File: src/rtl/kyber_add_pkg.sv
// Shared constants, enums and the small-coefficient decoder for the Kyber encapsulation add stage.
package kyber_add_pkg;

  localparam int KYBER_N       = 256;
  localparam int KYBER_Q       = 3329;
  localparam int KYBER_R_WIDTH = 12;
  localparam int SPOLY_W       = 3;

  typedef enum logic [1:0] {
    JOB_U0 = 2'd0,
    JOB_U1 = 2'd1,
    JOB_U2 = 2'd2,
    JOB_V  = 2'd3
  } job_e;

  typedef enum logic [2:0] {
    ST_IDLE  = 3'd0,
    ST_ISSUE = 3'd1,
    ST_DRAIN = 3'd2,
    ST_DONE  = 3'd3
  } state_e;

  // Negative small values are mapped to their mod-q representatives so the lane only ever adds.
  function automatic logic [KYBER_R_WIDTH-1:0] dec_small(input logic [SPOLY_W-1:0] code);
    logic [KYBER_R_WIDTH-1:0] val;
    case (code)
      3'b001:  val = KYBER_R_WIDTH'(1);
      3'b010:  val = KYBER_R_WIDTH'(2);
      3'b111:  val = KYBER_R_WIDTH'(KYBER_Q - 1);
      3'b110:  val = KYBER_R_WIDTH'(KYBER_Q - 2);
      default: val = '0;
    endcase
    return val;
  endfunction

endpackage

File: src/rtl/add_lane_modq.sv
// One coefficient lane: a + dec(e) + (optional) m, fully reduced into [0,Q).
module add_lane_modq
  import kyber_add_pkg::*;
#(
  parameter int Q = KYBER_Q
)(
  input  logic [KYBER_R_WIDTH-1:0] a,
  input  logic [SPOLY_W-1:0]       e,
  input  logic [KYBER_R_WIDTH-1:0] m,
  input  logic                     use_m,
  output logic [KYBER_R_WIDTH-1:0] r
);

  localparam int SW = KYBER_R_WIDTH + 2;
  localparam logic [SW-1:0] QW = SW'(Q);

  logic [SW-1:0] sum;
  logic [SW-1:0] red1;
  logic [SW-1:0] red2;

  // Three operands each below Q sum to less than 3Q, so two conditional subtractions suffice.
  always_comb begin
    sum  = SW'(a) + SW'(dec_small(e)) + (use_m ? SW'(m) : {SW{1'b0}});
    red1 = (sum >= QW) ? (sum - QW) : sum;
    red2 = (red1 >= QW) ? (red1 - QW) : red1;
    r    = KYBER_R_WIDTH'(red2);
  end

endmodule

File: src/rtl/add_sched.sv
// Beat-serial scheduler for the Kyber encapsulation add stage: streams u[0..2] then v through a 2-entry output FIFO.
// Defining ADD_SCHED_DEBUG_EN adds the debug_state and stall_cnt observation ports.
module add_sched
  import kyber_add_pkg::*;
#(
  parameter int  LANES = 16,
  parameter int  N     = KYBER_N,
  parameter int  Q     = KYBER_Q,
  parameter int  OUT_D = 2,
  localparam int IDX_W = $clog2(N / LANES),
  localparam int DW    = LANES * KYBER_R_WIDTH,
  localparam int EW    = LANES * SPOLY_W
)(
  input  logic             clk,
  input  logic             rst_n,
  input  logic             start,
  output logic             busy,
  output logic             done,
  output logic             rd_en,
  output logic [1:0]       rd_job,
  output logic [IDX_W-1:0] rd_idx,
  input  logic [DW-1:0]    rd_a,
  input  logic [EW-1:0]    rd_e,
  input  logic [DW-1:0]    rd_m,
  output logic             out_valid,
  input  logic             out_ready,
  output logic [1:0]       out_job,
  output logic [IDX_W-1:0] out_idx,
  output logic [DW-1:0]    out_data
`ifdef ADD_SCHED_DEBUG_EN
  ,
  output logic [2:0]       debug_state,
  output logic [15:0]      stall_cnt
`endif
);

  localparam int BW = 2 + IDX_W + DW;
  localparam logic [IDX_W-1:0] IDX_LAST = IDX_W'(N / LANES - 1);

  state_e           state;
  logic             inflight;
  logic [1:0]       job_q;
  logic [IDX_W-1:0] idx_q;
  logic             use_m;
  logic [DW-1:0]    lane_sum;

  logic [BW-1:0]    fifo_mem [OUT_D];
  logic             wr_ptr;
  logic             rd_ptr;
  logic [1:0]       fifo_count;
  logic             push;
  logic             pop;
  logic [2:0]       occupancy;

  assign out_valid = (fifo_count != 2'd0);
  assign pop       = out_valid & out_ready;
  assign push      = inflight;
  assign occupancy = {1'b0, fifo_count} + {2'b00, inflight};

  // Credit check counts the beat being read this cycle so the FIFO can never be pushed while full.
  assign rd_en = (state == ST_ISSUE) && ((int'(occupancy) - int'(pop)) < OUT_D);

  assign {out_job, out_idx, out_data} = fifo_mem[rd_ptr];

  always_ff @(posedge clk or negedge rst_n) begin
    if (!rst_n) begin
      state  <= ST_IDLE;
      busy   <= 1'b0;
      done   <= 1'b0;
      rd_job <= 2'd0;
      rd_idx <= '0;
    end else begin
      done <= 1'b0;
      case (state)
        ST_IDLE: begin
          if (start) begin
            state  <= ST_ISSUE;
            busy   <= 1'b1;
            rd_job <= 2'd0;
            rd_idx <= '0;
          end
        end
        ST_ISSUE: begin
          if (rd_en) begin
            if (rd_idx == IDX_LAST) begin
              rd_idx <= '0;
              rd_job <= rd_job + 2'd1;
              if (rd_job == JOB_V) begin
                state <= ST_DRAIN;
              end
            end else begin
              rd_idx <= rd_idx + IDX_W'(1);
            end
          end
        end
        ST_DRAIN: begin
          if (pop && (out_job == JOB_V) && (out_idx == IDX_LAST)) begin
            state <= ST_DONE;
            done  <= 1'b1;
          end
        end
        ST_DONE: begin
          state <= ST_IDLE;
          busy  <= 1'b0;
        end
        default: begin
          state <= ST_IDLE;
          busy  <= 1'b0;
        end
      endcase
    end
  end

  // Tag pipeline matching the one-cycle operand read latency.
  always_ff @(posedge clk or negedge rst_n) begin
    if (!rst_n) begin
      inflight <= 1'b0;
      job_q    <= 2'd0;
      idx_q    <= '0;
    end else begin
      inflight <= rd_en;
      if (rd_en) begin
        job_q <= rd_job;
        idx_q <= rd_idx;
      end
    end
  end

  assign use_m = (job_q == JOB_V);

  for (genvar l = 0; l < LANES; l++) begin : g_lane
    add_lane_modq #(.Q(Q)) u_lane (
      .a     (rd_a[l*KYBER_R_WIDTH +: KYBER_R_WIDTH]),
      .e     (rd_e[l*SPOLY_W +: SPOLY_W]),
      .m     (rd_m[l*KYBER_R_WIDTH +: KYBER_R_WIDTH]),
      .use_m (use_m),
      .r     (lane_sum[l*KYBER_R_WIDTH +: KYBER_R_WIDTH])
    );
  end

  always_ff @(posedge clk or negedge rst_n) begin
    if (!rst_n) begin
      for (int i = 0; i < OUT_D; i++) begin
        fifo_mem[i] <= '0;
      end
      wr_ptr     <= 1'b0;
      rd_ptr     <= 1'b0;
      fifo_count <= 2'd0;
    end else begin
      if (push) begin
        fifo_mem[wr_ptr] <= {job_q, idx_q, lane_sum};
        wr_ptr           <= ~wr_ptr;
      end
      if (pop) begin
        rd_ptr <= ~rd_ptr;
      end
      fifo_count <= fifo_count + {1'b0, push} - {1'b0, pop};
    end
  end

`ifdef ADD_SCHED_DEBUG_EN
  assign debug_state = state;

  always_ff @(posedge clk or negedge rst_n) begin
    if (!rst_n) begin
      stall_cnt <= 16'd0;
    end else if ((state == ST_IDLE) && start) begin
      stall_cnt <= 16'd0;
    end else if (out_valid && !out_ready && (stall_cnt != 16'hFFFF)) begin
      stall_cnt <= stall_cnt + 16'd1;
    end
  end
`else
  // Without the debug build no observation state is kept.
`endif

endmodule

File: config.mk
export PLATFORM = ihp-sg13g2
export DESIGN_NAME = add_sched
export DESIGN_NICKNAME = d
export VERILOG_FILES = /design/src/rtl/kyber_add_pkg.sv /design/src/rtl/add_lane_modq.sv /design/src/rtl/add_sched.sv
export SDC_FILE = /design/constraint.sdc
export NUM_CORES = 2
export LEC_CHECK = 0
export BUFFER_PORTS_ARGS = -buffer_cell sg13g2_buf_2
export CAP_MARGIN = 15
export CELL_PAD_IN_SITES_DETAIL_PLACEMENT = 1
export CELL_PAD_IN_SITES_GLOBAL_PLACEMENT = 1
export CORE_MARGIN = 30
export CORE_UTILIZATION = 35
export DETAILED_ROUTE_END_ITERATION = 16
export PLACE_DENSITY = 0.71
export SLEW_MARGIN = 20
export SYNTH_ARGS = -nofsm -noshare
export SYNTH_HDL_FRONTEND = slang
export SYNTH_HIERARCHICAL = 1
export SYNTH_SLANG_ARGS = --single-unit
File: constraint.sdc
create_clock -name clk -period 7.8 [get_ports clk]
set_clock_uncertainty 0.2 [all_clocks]
set_input_delay 1.95 -clock clk [delete_from_list [all_inputs] [get_ports clk]]
set_output_delay 1.95 -clock clk [all_outputs]
set_load 0.005 [all_outputs]
File: ihp-sg13g2_excerpts/config.mk
# Some lines of ihp-sg13g2/config.mk
# The design's config.mk overrides what is set with ?=.
export DONT_USE_CELLS += \
sg13g2_lgcp_1 \
sg13g2_sighold \
sg13g2_slgcp_1 \
sg13g2_dfrbp_2
export IO_PLACER_V ?= Metal2
export IO_PLACER_H ?= Metal3
export CORE_MARGIN ?= 17.5
export PLACE_DENSITY ?= 0.65
export MIN_ROUTING_LAYER    ?= Metal2
export MAX_ROUTING_LAYER    ?= Metal5
File: ihp-sg13g2_excerpts/tech.lef
# Some lines of ihp-sg13g2/lef/sg13g2_tech.lef
LAYER Metal1
  TYPE ROUTING ;
  DIRECTION HORIZONTAL ;
  PITCH 0.42 ;
  WIDTH 0.16 ;
END Metal1
LAYER Metal2
  TYPE ROUTING ;
  DIRECTION VERTICAL ;
  PITCH 0.48 ;
  WIDTH 0.20 ;
END Metal2
LAYER Metal3
  TYPE ROUTING ;
  DIRECTION HORIZONTAL ;
  PITCH 0.42 ;
  WIDTH 0.20 ;
END Metal3
LAYER Metal4
  TYPE ROUTING ;
  DIRECTION VERTICAL ;
  PITCH 0.48 ;
  WIDTH 0.20 ;
END Metal4
LAYER Metal5
  TYPE ROUTING ;
  DIRECTION HORIZONTAL ;
  PITCH 0.42 ;
  WIDTH 0.20 ;
END Metal5
# Some lines of ihp-sg13g2/lef/sg13g2_stdcell.lef
SITE CoreSite
  CLASS CORE ;
  SIZE 0.48 BY 3.78 ;
END CoreSite
File: ihp-sg13g2_excerpts/setRC.tcl
# Some lines of ihp-sg13g2/setRC.tcl
# Resistance in kohm and capacitance in pF, per um of wire. Final timing uses extracted values instead.
set_layer_rc -layer Metal2 -resistance 2.53519E-03 -capacitance 1.69121E-04
set_layer_rc -layer Metal3 -resistance 1.54329E-03 -capacitance 1.82832E-04
set_layer_rc -layer Metal4 -resistance 6.31424E-04 -capacitance 1.66454E-04
set_layer_rc -layer Metal5 -resistance 6.84051E-04 -capacitance 8.57431E-05
set_wire_rc -signal -resistance 2.07259E-03 -capacitance 1.73072E-04
set_wire_rc -clock -resistance 2.48603E-03 -capacitance 1.44812E-04
File: ihp-sg13g2_excerpts/cells.lib
/* An excerpt, not the whole library; the values are those that the flow read. It holds, for a
   selection of cell families, the type with the most instances after synthesis. Some cells of the
   worst setup path after synthesis are included. Some of that path's arcs have their delay table,
   in full. Where several tables fit an arc's edges, the slowest sets its delay; tables that set no
   delay on this path are left out. Other cells, attributes and tables are omitted. */
/* ihp-sg13g2/lib/sg13g2_stdcell_typ_1p20V_25C.lib */
library (sg13g2_stdcell_typ_1p20V_25C) {
  delay_model : table_lookup;
  capacitive_load_unit (1,pf);
  leakage_power_unit : "1pW";
  time_unit : "1ns";
  voltage_unit : "1V";
  nom_temperature : 25;
  nom_voltage : 1.2;
  operating_conditions (sg13g2_stdcell_typ_1p20V_25C) {
    process : 1;
    temperature : 25;
    voltage : 1.2;
  }
  lu_table_template (TIMING_DELAY_7x7ds1) {
    variable_1 : input_net_transition;
    variable_2 : total_output_net_capacitance;
  }
  cell (sg13g2_mux2_1) {
    area : 18.144;
    cell_leakage_power : 246.339;
    pin (X) {
      direction : "output";
      function : "(!S*A0)+(S*A1)";
    }
    pin (A0) {
      direction : "input";
      capacitance : 0.00278055;
      rise_capacitance : 0.00282301;
      fall_capacitance : 0.00273808;
    }
    pin (A1) {
      direction : "input";
      capacitance : 0.00288461;
      rise_capacitance : 0.0029269;
      fall_capacitance : 0.00284232;
    }
    pin (S) {
      direction : "input";
      capacitance : 0.00505031;
      rise_capacitance : 0.00509659;
      fall_capacitance : 0.00500403;
    }
  }
  cell (sg13g2_nand2_1) {
    area : 7.2576;
    cell_leakage_power : 81.2456;
    pin (Y) {
      direction : "output";
      function : "!(A*B)";
    }
    pin (A) {
      direction : "input";
      capacitance : 0.00288593;
      rise_capacitance : 0.00292764;
      fall_capacitance : 0.00284422;
    }
    pin (B) {
      direction : "input";
      capacitance : 0.00297812;
      rise_capacitance : 0.00309603;
      fall_capacitance : 0.0028602;
    }
  }
  cell (sg13g2_nor2_1) {
    area : 7.2576;
    cell_leakage_power : 82.9235;
    pin (Y) {
      direction : "output";
      function : "!(A+B)";
    }
    pin (A) {
      direction : "input";
      capacitance : 0.00304068;
      rise_capacitance : 0.00301218;
      fall_capacitance : 0.00306918;
    }
    pin (B) {
      direction : "input";
      capacitance : 0.00291906;
      rise_capacitance : 0.00299277;
      fall_capacitance : 0.00284534;
    }
  }
  cell (sg13g2_o21ai_1) {
    area : 9.072;
    cell_leakage_power : 126.64;
    pin (Y) {
      direction : "output";
      function : "!((A1+A2)*B1)";
    }
    pin (A1) {
      direction : "input";
      capacitance : 0.00337155;
      rise_capacitance : 0.00346418;
      fall_capacitance : 0.00327892;
    }
    pin (A2) {
      direction : "input";
      capacitance : 0.0033406;
      rise_capacitance : 0.00352754;
      fall_capacitance : 0.00315366;
    }
    pin (B1) {
      direction : "input";
      capacitance : 0.00320963;
      rise_capacitance : 0.00329962;
      fall_capacitance : 0.00311964;
    }
  }
  cell (sg13g2_or3_1) {
    area : 12.7008;
    pin (X) {
      direction : "output";
      function : "(A+B+C)";
      timing () {
        related_pin : "C";
        timing_sense : positive_unate;
        timing_type : combinational;
        cell_fall (TIMING_DELAY_7x7ds1) {
          index_1 ("0.0186, 0.0966, 0.174, 0.3294, 0.6408, 1.263, 2.5074");
          index_2 ("0.001, 0.0234, 0.039, 0.0648, 0.108, 0.18, 0.3");
          values ( \
            "0.11264, 0.18736, 0.225768, 0.284654, 0.381402, 0.541525, 0.807811", \
            "0.141305, 0.216676, 0.254781, 0.314059, 0.410709, 0.570823, 0.837259", \
            "0.164365, 0.241043, 0.27962, 0.339115, 0.436031, 0.596188, 0.862563", \
            "0.199386, 0.278259, 0.316905, 0.37684, 0.474305, 0.634851, 0.901166", \
            "0.247848, 0.333104, 0.372336, 0.432446, 0.529649, 0.690653, 0.957826", \
            "0.310212, 0.407046, 0.448191, 0.509213, 0.606431, 0.766258, 1.0334", \
            "0.393843, 0.510343, 0.555991, 0.619816, 0.718433, 0.879112, 1.14576" \
          );
        }
      }
    }
    pin (A) {
      direction : "input";
      capacitance : 0.00259423;
      rise_capacitance : 0.00260481;
      fall_capacitance : 0.00258366;
    }
    pin (B) {
      direction : "input";
      capacitance : 0.00252763;
      rise_capacitance : 0.00256438;
      fall_capacitance : 0.00249088;
    }
    pin (C) {
      direction : "input";
      capacitance : 0.00240308;
      rise_capacitance : 0.00249939;
      fall_capacitance : 0.00230678;
    }
  }
  cell (sg13g2_xnor2_1) {
    area : 14.5152;
    cell_leakage_power : 194.767;
    pin (Y) {
      direction : "output";
      function : "!(A^B)";
      timing () {
        related_pin : "B";
        timing_sense : positive_unate;
        timing_type : combinational;
        when : "A";
        cell_fall (TIMING_DELAY_7x7ds1) {
          index_1 ("0.0186, 0.0966, 0.174, 0.3294, 0.6408, 1.263, 2.5074");
          index_2 ("0.001, 0.0234, 0.039, 0.0648, 0.108, 0.18, 0.3");
          values ( \
            "0.0719399, 0.16319, 0.226812, 0.332832, 0.510714, 0.807499, 1.30246", \
            "0.103958, 0.197621, 0.261463, 0.36738, 0.544958, 0.841922, 1.3369", \
            "0.124748, 0.219568, 0.283388, 0.389361, 0.566959, 0.863857, 1.35867", \
            "0.154555, 0.252014, 0.315671, 0.421833, 0.598694, 0.895938, 1.39053", \
            "0.19492, 0.296388, 0.360298, 0.466335, 0.643191, 0.939194, 1.43381", \
            "0.244924, 0.354675, 0.419307, 0.524735, 0.701758, 0.997893, 1.49123", \
            "0.304219, 0.432399, 0.497355, 0.60497, 0.782212, 1.07803, 1.5721" \
          );
        }
      }
    }
    pin (A) {
      direction : "input";
      capacitance : 0.00562179;
      rise_capacitance : 0.00565498;
      fall_capacitance : 0.0055886;
    }
    pin (B) {
      direction : "input";
      capacitance : 0.00508831;
      rise_capacitance : 0.00510961;
      fall_capacitance : 0.00506701;
    }
  }
}
# Word-level counts from Yosys, hierarchy flattened
# Index checks and enable logic that the tools add are counted.
op_classes:
  bitwise: 6
  mux: 88
  n_reduce_logical: 12
  n_eq_ne: 76
  n_lt_le_gt_ge: 36
  addsub: 70
ops:
  columns: ["operator", "n"]
  rows:
  - ["198-bit two-way mux", 4]
  - ["12-bit case mux with 4 select lines", 16]
  - ["14-bit by 12-bit greater-or-equal comparator with 1-bit output, second input constant", 32]
  - ["396-bit bitwise mux", 1]
  - ["12-bit two-way mux", 32]
  - ["14-bit adder", 16]
  - ["14-bit two-way mux", 16]
  - ["14-bit by 12-bit subtractor with 14-bit output, second input constant", 16]
  - ["12-bit by 12-bit adder with 13-bit output", 16]
  - ["198-bit demux with 1-bit select", 1]
  - ["12-bit subtractor, second input constant", 16]
  - ["3-bit equality test, second input constant", 32]
  - ["3-bit by 1-bit equality test with 1-bit output, second input constant", 17]
  - ["3-bit by 2-bit equality test with 1-bit output, second input constant", 17]
  - ["3-bit two-way mux", 5]
  - ["4-bit two-way mux", 3]
  - ["3-bit case mux with 3 select lines", 1]
  - ["4-bit equality test, second input constant", 2]
  - ["4-bit case mux with 2 select lines", 1]
  - ["2-bit equality test, second input constant", 3]
  - ["2-bit two-way mux", 3]
  - ["2-bit != test, second input constant", 3]
  - ["5-bit AND reduction", 1]
  - ["4-bit by 1-bit adder with 4-bit output, second input constant", 1]
  - ["22 further kinds", 33]
word_totals:
  reg_bits: 418
  in_bits: 436
  output_inout_bits: 208
  elab_cells: 301

# Logic depth before layout (Yosys ltp)
logic_depth:
  word_depth: 9
  depth_mapped: 25
  mapped_depth_nobuf: 18

# Cells and area by module
# Netlist, hierarchy kept.
modules_own_cells:
  columns: ["module", "cells_each", "n_inst", "area_per_inst_um2", "seq_area_each_um2"]
  rows:
  - ["add_lane_modq", 366, 16, 3804.3, 0.0]
  - ["add_sched", 1177, 1, 33323.1, 20428.3]

# Least setup slack after synthesis
# OpenSTA, ideal clock, no wires.
synth_path:
  path_kind: "input -> register"
  startpoint: "input port rd_e[24]"
  endpoint: "register fifo_mem[104] (netlist bit)"
  t_required_ns: 7.478
  cell_stages: 20
  t_arrival_ns: 4.822
  path_buffers: 3
  setup_time_ns: 0.122
  setup_slack_ns: 2.656
  path_cell_list: "buf_8 nand3b_1 buf_4 mux2_1 a221oi_1 xnor2_1 and3_2 a221oi_1 or3_1 a221oi_1 and4_1 a21oi_2 buf_8 xnor2_1 o21ai_1 nand2b_2 nor2b_2 mux2_1 xnor2_1 mux2_1"
synth_via:
  elab_chain_len: 9
  word_cells_on_any_way: 14
  cone_classes: "add/sub (4); order compare (2); eq/ne (4); mux (4)"
synth_lines:
  columns: ["item", "line_no", "text"]
  rows:
  - ["from (decl)", "add_sched.sv:23", "input logic [EW-1:0] rd_e,"]
  - ["3-bit equality test, or another cell as far along", "kyber_add_pkg.sv:26", "case (code)"]
  - ["12-bit case mux with 4 select lines *", "kyber_add_pkg.sv:26", null]
  - ["12-bit by 12-bit adder with 13-bit output *", "add_lane_modq.sv:23", "sum = SW'(a) + SW'(dec_small(e)) + (use_m ? SW'(m) : {SW{1'b0}});"]
  - ["14-bit adder *", "add_lane_modq.sv:23", null]
  - ["14-bit by 12-bit subtractor with 14-bit output / 14-bit by 12-bit greater-or-equal comparator with 1-bit output (equally long branches)", "add_lane_modq.sv:24", "red1 = (sum >= QW) ? (sum - QW) : sum;"]
  - ["14-bit two-way mux *", "add_lane_modq.sv:24", null]
  - ["12-bit subtractor / 14-bit by 12-bit greater-or-equal comparator with 1-bit output (equally long branches)", "add_lane_modq.sv:25", "red2 = (red1 >= QW) ? (red1 - QW) : red1;"]
  - ["12-bit two-way mux *", "add_lane_modq.sv:25", null]
  - ["net lane_sum[104]", "add_sched.sv:45", "logic [DW-1:0] lane_sum;"]
  - ["396-bit bitwise mux *", "add_sched.sv:151", "fifo_mem[wr_ptr] <= {job_q, idx_q, lane_sum};"]
  - ["to (signal, indexed assignment)", "add_sched.sv:151", null]
  - ["to (decl)", "add_sched.sv:47", "logic [BW-1:0] fifo_mem [OUT_D];"]
# The timed path passes the listed nets; every way through them passes the cells marked *.
# A chain may end at the register's enable or synchronous reset.

# Worst setup path after layout
layout_path:
  startpoint: "input port rd_e[18]"
  endpoint: "register fifo_mem[276] (netlist bit)"
# Same word-level chain as after synthesis.

# The excerpt's cells in the synthesized netlist
synth_cells_by_type:
  columns: ["cell_type", "n", "total_area_um2"]
  rows:
  - ["mux2_1", 775, 14061.6]
  - ["nor2_1", 695, 5044.0]
  - ["xnor2_1", 642, 9318.8]
  - ["nand2_1", 523, 3795.7]
  - ["o21ai_1", 506, 4590.4]
  - ["or3_1", 48, 609.6]
  - ["types not in the excerpt (32)", 3844, 56772.4]
  - ["all cells", 7033, 94192.6]

# Slew, load and delay along the worst setup path after synthesis
# OpenSTA, ideal clock, no wires.
synth_path_start:
  path_kind: "input -> register"
  input_arrival_ns: 1.9500
synth_arcs:
  columns: ["cell_type", "pins", "edges", "input_slew_ns", "fanout", "load_cap_pF", "arc_delay_ns"]
  rows:
  - ["buf_8", "A->X", "fall->fall", 0.0000, 7, 0.0225, 0.0617]
  - ["nand3b_1", "A_N->Y", "fall->fall", 0.0234, 1, 0.0036, 0.0938]
  - ["buf_4", "A->X", "fall->fall", 0.0574, 4, 0.0186, 0.0933]
  - ["mux2_1", "S->X", "fall->fall", 0.0304, 1, 0.0030, 0.1186]
  - ["a221oi_1", "A2->Y", "fall->rise", 0.0356, 2, 0.0102, 0.2075]
  - ["xnor2_1", "B->Y", "rise->rise", 0.1953, 7, 0.0227, 0.2537]
  - ["and3_2", "C->X", "rise->rise", 0.2308, 4, 0.0123, 0.2138]
  - ["a221oi_1", "B2->Y", "rise->fall", 0.0546, 5, 0.0136, 0.1188]
  - ["or3_1", "C->X", "fall->fall", 0.1279, 2, 0.0058, 0.1670]
  - ["a221oi_1", "A1->Y", "fall->rise", 0.0441, 4, 0.0119, 0.2137]
  - ["and4_1", "D->X", "rise->rise", 0.2160, 3, 0.0121, 0.2387]
  - ["a21oi_2", "A2->Y", "rise->fall", 0.0750, 1, 0.0084, 0.0778]
  - ["buf_8", "A->X", "fall->fall", 0.0499, 9, 0.0327, 0.0892]
  - ["xnor2_1", "B->Y", "fall->fall", 0.0287, 1, 0.0032, 0.0849]
  - ["o21ai_1", "A2->Y", "fall->rise", 0.0453, 5, 0.0144, 0.1644]
  - ["nand2b_2", "A_N->Y", "rise->rise", 0.1776, 3, 0.0092, 0.1473]
  - ["nor2b_2", "B_N->Y", "rise->rise", 0.0423, 3, 0.0138, 0.1281]
  - ["mux2_1", "S->X", "rise->fall", 0.0922, 1, 0.0051, 0.1821]
  - ["xnor2_1", "B->Y", "fall->fall", 0.0418, 2, 0.0056, 0.1003]
  - ["mux2_1", "A0->X", "fall->fall", 0.0652, 1, 0.0014, 0.1175]
synth_path_end:
  t_arrival_ns: 4.8223
  t_required_ns: 7.4780
  setup_slack_ns: 2.6558

==> impl_metrics.toml <==
[status]
status = "finished clean"

[die]
die_area_um2 = 335000
num_rows = 137
core_um2 = 268000
top_level_ports = 644
die_x_um = 579
die_h_um = 579
initial_utilization_pct = 35.1
taps = 0

[timing]
final.period_utilization_pct = 77.5
drv_fanout = 0
setup_tns_ns = 0
fmax_ghz = 0.165
report.final.slew_viol_count = 0
setup_viol = 0
worstMarginPinSlew_ns = 0.703
slew_headroom_pct = 72.0
hold_violations = 0
rsz0062_at_grt = "no"
finalCriticalPeriod_ns = 6.05

[synthesis]
synth_top_area_cell = "dfrbpq_1"
synth_cells = 7033
synthFlopType = "dfrbpq_1"
synth_common_cells = "mux2_1, nor2_1, xnor2_1, nand2_1, o21ai_1"
syn_nets = 7469
synth_seq_cells = 417
ys_types = 38
yosysSeqAreaShare_pct = 21.7
synth.top_cell.area_share_pct = 21.7
synth.most_common_cell = "mux2_1"
syn_avg_cell_area_um2 = 13.4
yosys-top-cells-area = "dfrbpq_1, mux2_1, xnor2_1, nor2_1, o21ai_1"
yosysWarnings = 19
synth_area_um2 = 94200

[cts]
ctsResizeCount = 0
clkTransAtPathRegs_ns = 0.02
clkSinkCount = 417
clock_path_buffers = 3
cts_buffers = 62
cts_hold_buf = 0
cts_tree = "done"
clk_latency_ns = 0.32
cts.htree.levels = 3
root_buffer = "buf_16"
cts_setup_buffers = 0

[layout]
fillers = 19900
instances_no_fill = 7631
post-route-util_pct = 37.3
fin_area_um2 = 100000
multi_input_area_um2 = 66300
layout.nets = 8063
layout-drive-gt1-share_pct = 10.9
regArea_um2 = 20400
syn2layout_area_growth_pct = 6.23

[grt]
grt_util_all_layers_pct = 9.34
grt_use_metal2_pct = 22.6
grt_max_degree = 9
grt_overflow_total = 0
grt_busiest_layer = "Metal2"
grt_use_metal4_pct = 0.0760
metal3_usage_pct = 15.3
grt_pass1_wl_um = 379000
grt_pass1_vias = 53200
antenna_found_initial = 11

[placement]
numPortBuffers = 643
detailed_place_hpwl_um = 216000
place_inst = 7563
post_dp_cell_area_um2 = 97100
gp_congestion = 0.585

[route]
dr.pass1.iters = 5
vias_per_cell = 6.66
avgRoutedWirePerCell_um = 33.2
drt.antenna.violating_nets = 0
vias = 50800
drt_iter0_drc = 2640
routed_wirelength_um = 253000
drcViolationCount = 0

[setup_path]
worst_setup_path_start_kind = "input pin"
end_kind = "register"
worstPathRequired_ns = 7.79
path_class = "in -> reg"
ff2ff_setup_slack_ns = 2.34
worst_ep_arrival_time_ns = 6.04
crit_fanout = 8
rr_worst_depth = 20

[min_path]
hold_depth = 1
hold_class = "reg -> reg"

[power_and_ir_drop]
power_density_nw_per_um2 = 148
irDropWorstVdd_uv = 2960
p_leak_nw = 10300
total_power_mw = 14.8

[job]
maxCapViolCount = 0
where the power goes:
part           internal, mW  switching (mW)
sequential             4.42           0.382
clock                  1.23           0.672
combinational          3.78            4.35
critical path, cell delays in order:
cell and delay, ns:
buf_2 0.11, nand3b_1 0.31, buf_1 0.22, buf_1 0.17, buf_1 0.17, mux2_1 0.16, a221oi_1 0.18, xnor2_1 0.22
nand3b_1 0.13, a21oi_1 0.09, nor4_1 0.31, xor2_1 0.24, nand3b_1 0.27, a221oi_1 0.33, xor2_1 0.24, nand2_1 0.08
o21ai_1 0.31, nand3_1 0.20, nand3b_1 0.08, nand2b_1 0.12, mux2_1 0.13
sequential cells by signal, indices dropped and copies added (netlist names):
name        count
inflight        1
busy            1
idx_q           4
wr_ptr          1
done            1
job_q           2
rd_ptr          1
fifo_count      2
fifo_mem      396
state           2
rd_idx          4
rd_job          2
area by class of cell:
type,count,share of cell area [%]
antenna,1,0.00544
sequential,417,20.4
clock inverter,1,0.00544
clock buffer,66,2.99
multi-input combinational,5813,66.3
timing repair buffer,1037,8.72
inverter,296,1.61
cells by family after synthesis:
group           Yosys count  synth area share [%]
compound gates         1274                  14.4
simple gates           2977                  28.9
flops                   417                  21.7
mux                     775                  14.9
buf+inv                 803                  7.94
xor+xnor                787                  12.1
per-stage QoR:
stage	hold slack, ns	worst slack [ns]
2_1_floorplan	0.0765	2.66
3_3_place_gp	0.0884	1.69
3_5_place_dp	0.0932	1.43
4_1_cts	0.105	1.85
5_1_grt	0.122	1.42
6_report	0.103	1.75
layer usage:
metal / share of wire (%) / routed length [µm]
Metal5: 0.19 / 475
Metal4: 1.9 / 4840
Metal3: 45 / 114000
Metal2: 53 / 134000
worst paths after layout:
| check | start | to |
|---|---|---|
| max | rd_e[18] | fifo_mem[276] |
| min | wr_ptr | wr_ptr |
| max reg2reg | job_q[1] | fifo_mem[276] |
| min reg2reg | wr_ptr | wr_ptr |
| max in group asynchronous | rst_n | fifo_mem[172] |
| min in group asynchronous | rst_n | fifo_mem[294] |
placed cells by master, fill, tap and decap left out, types with 96 or more instances in the layout:
cell type / netlist / final
a22oi_1: 196 / 196
inv_1: 295 / 296
nand2_1: 523 / 523
nand3_1: 134 / 134
xor2_1: 145 / 145
a221oi_1: 224 / 224
a21oi_1: 248 / 248
nor3_1: 241 / 241
nand3b_1: 128 / 128
buf_2: 95 / 648
or2_1: 146 / 146
dfrbpq_1: 417 / 417
nand2b_1: 243 / 243
buf_1: 256 / 387
xnor2_1: 642 / 642
nor2_1: 695 / 695
and3_1: 146 / 146
mux2_1: 775 / 775
o21ai_1: 506 / 506
nor4_1: 96 / 96
and2_1: 244 / 244
(Power assumes the default switching activity.)
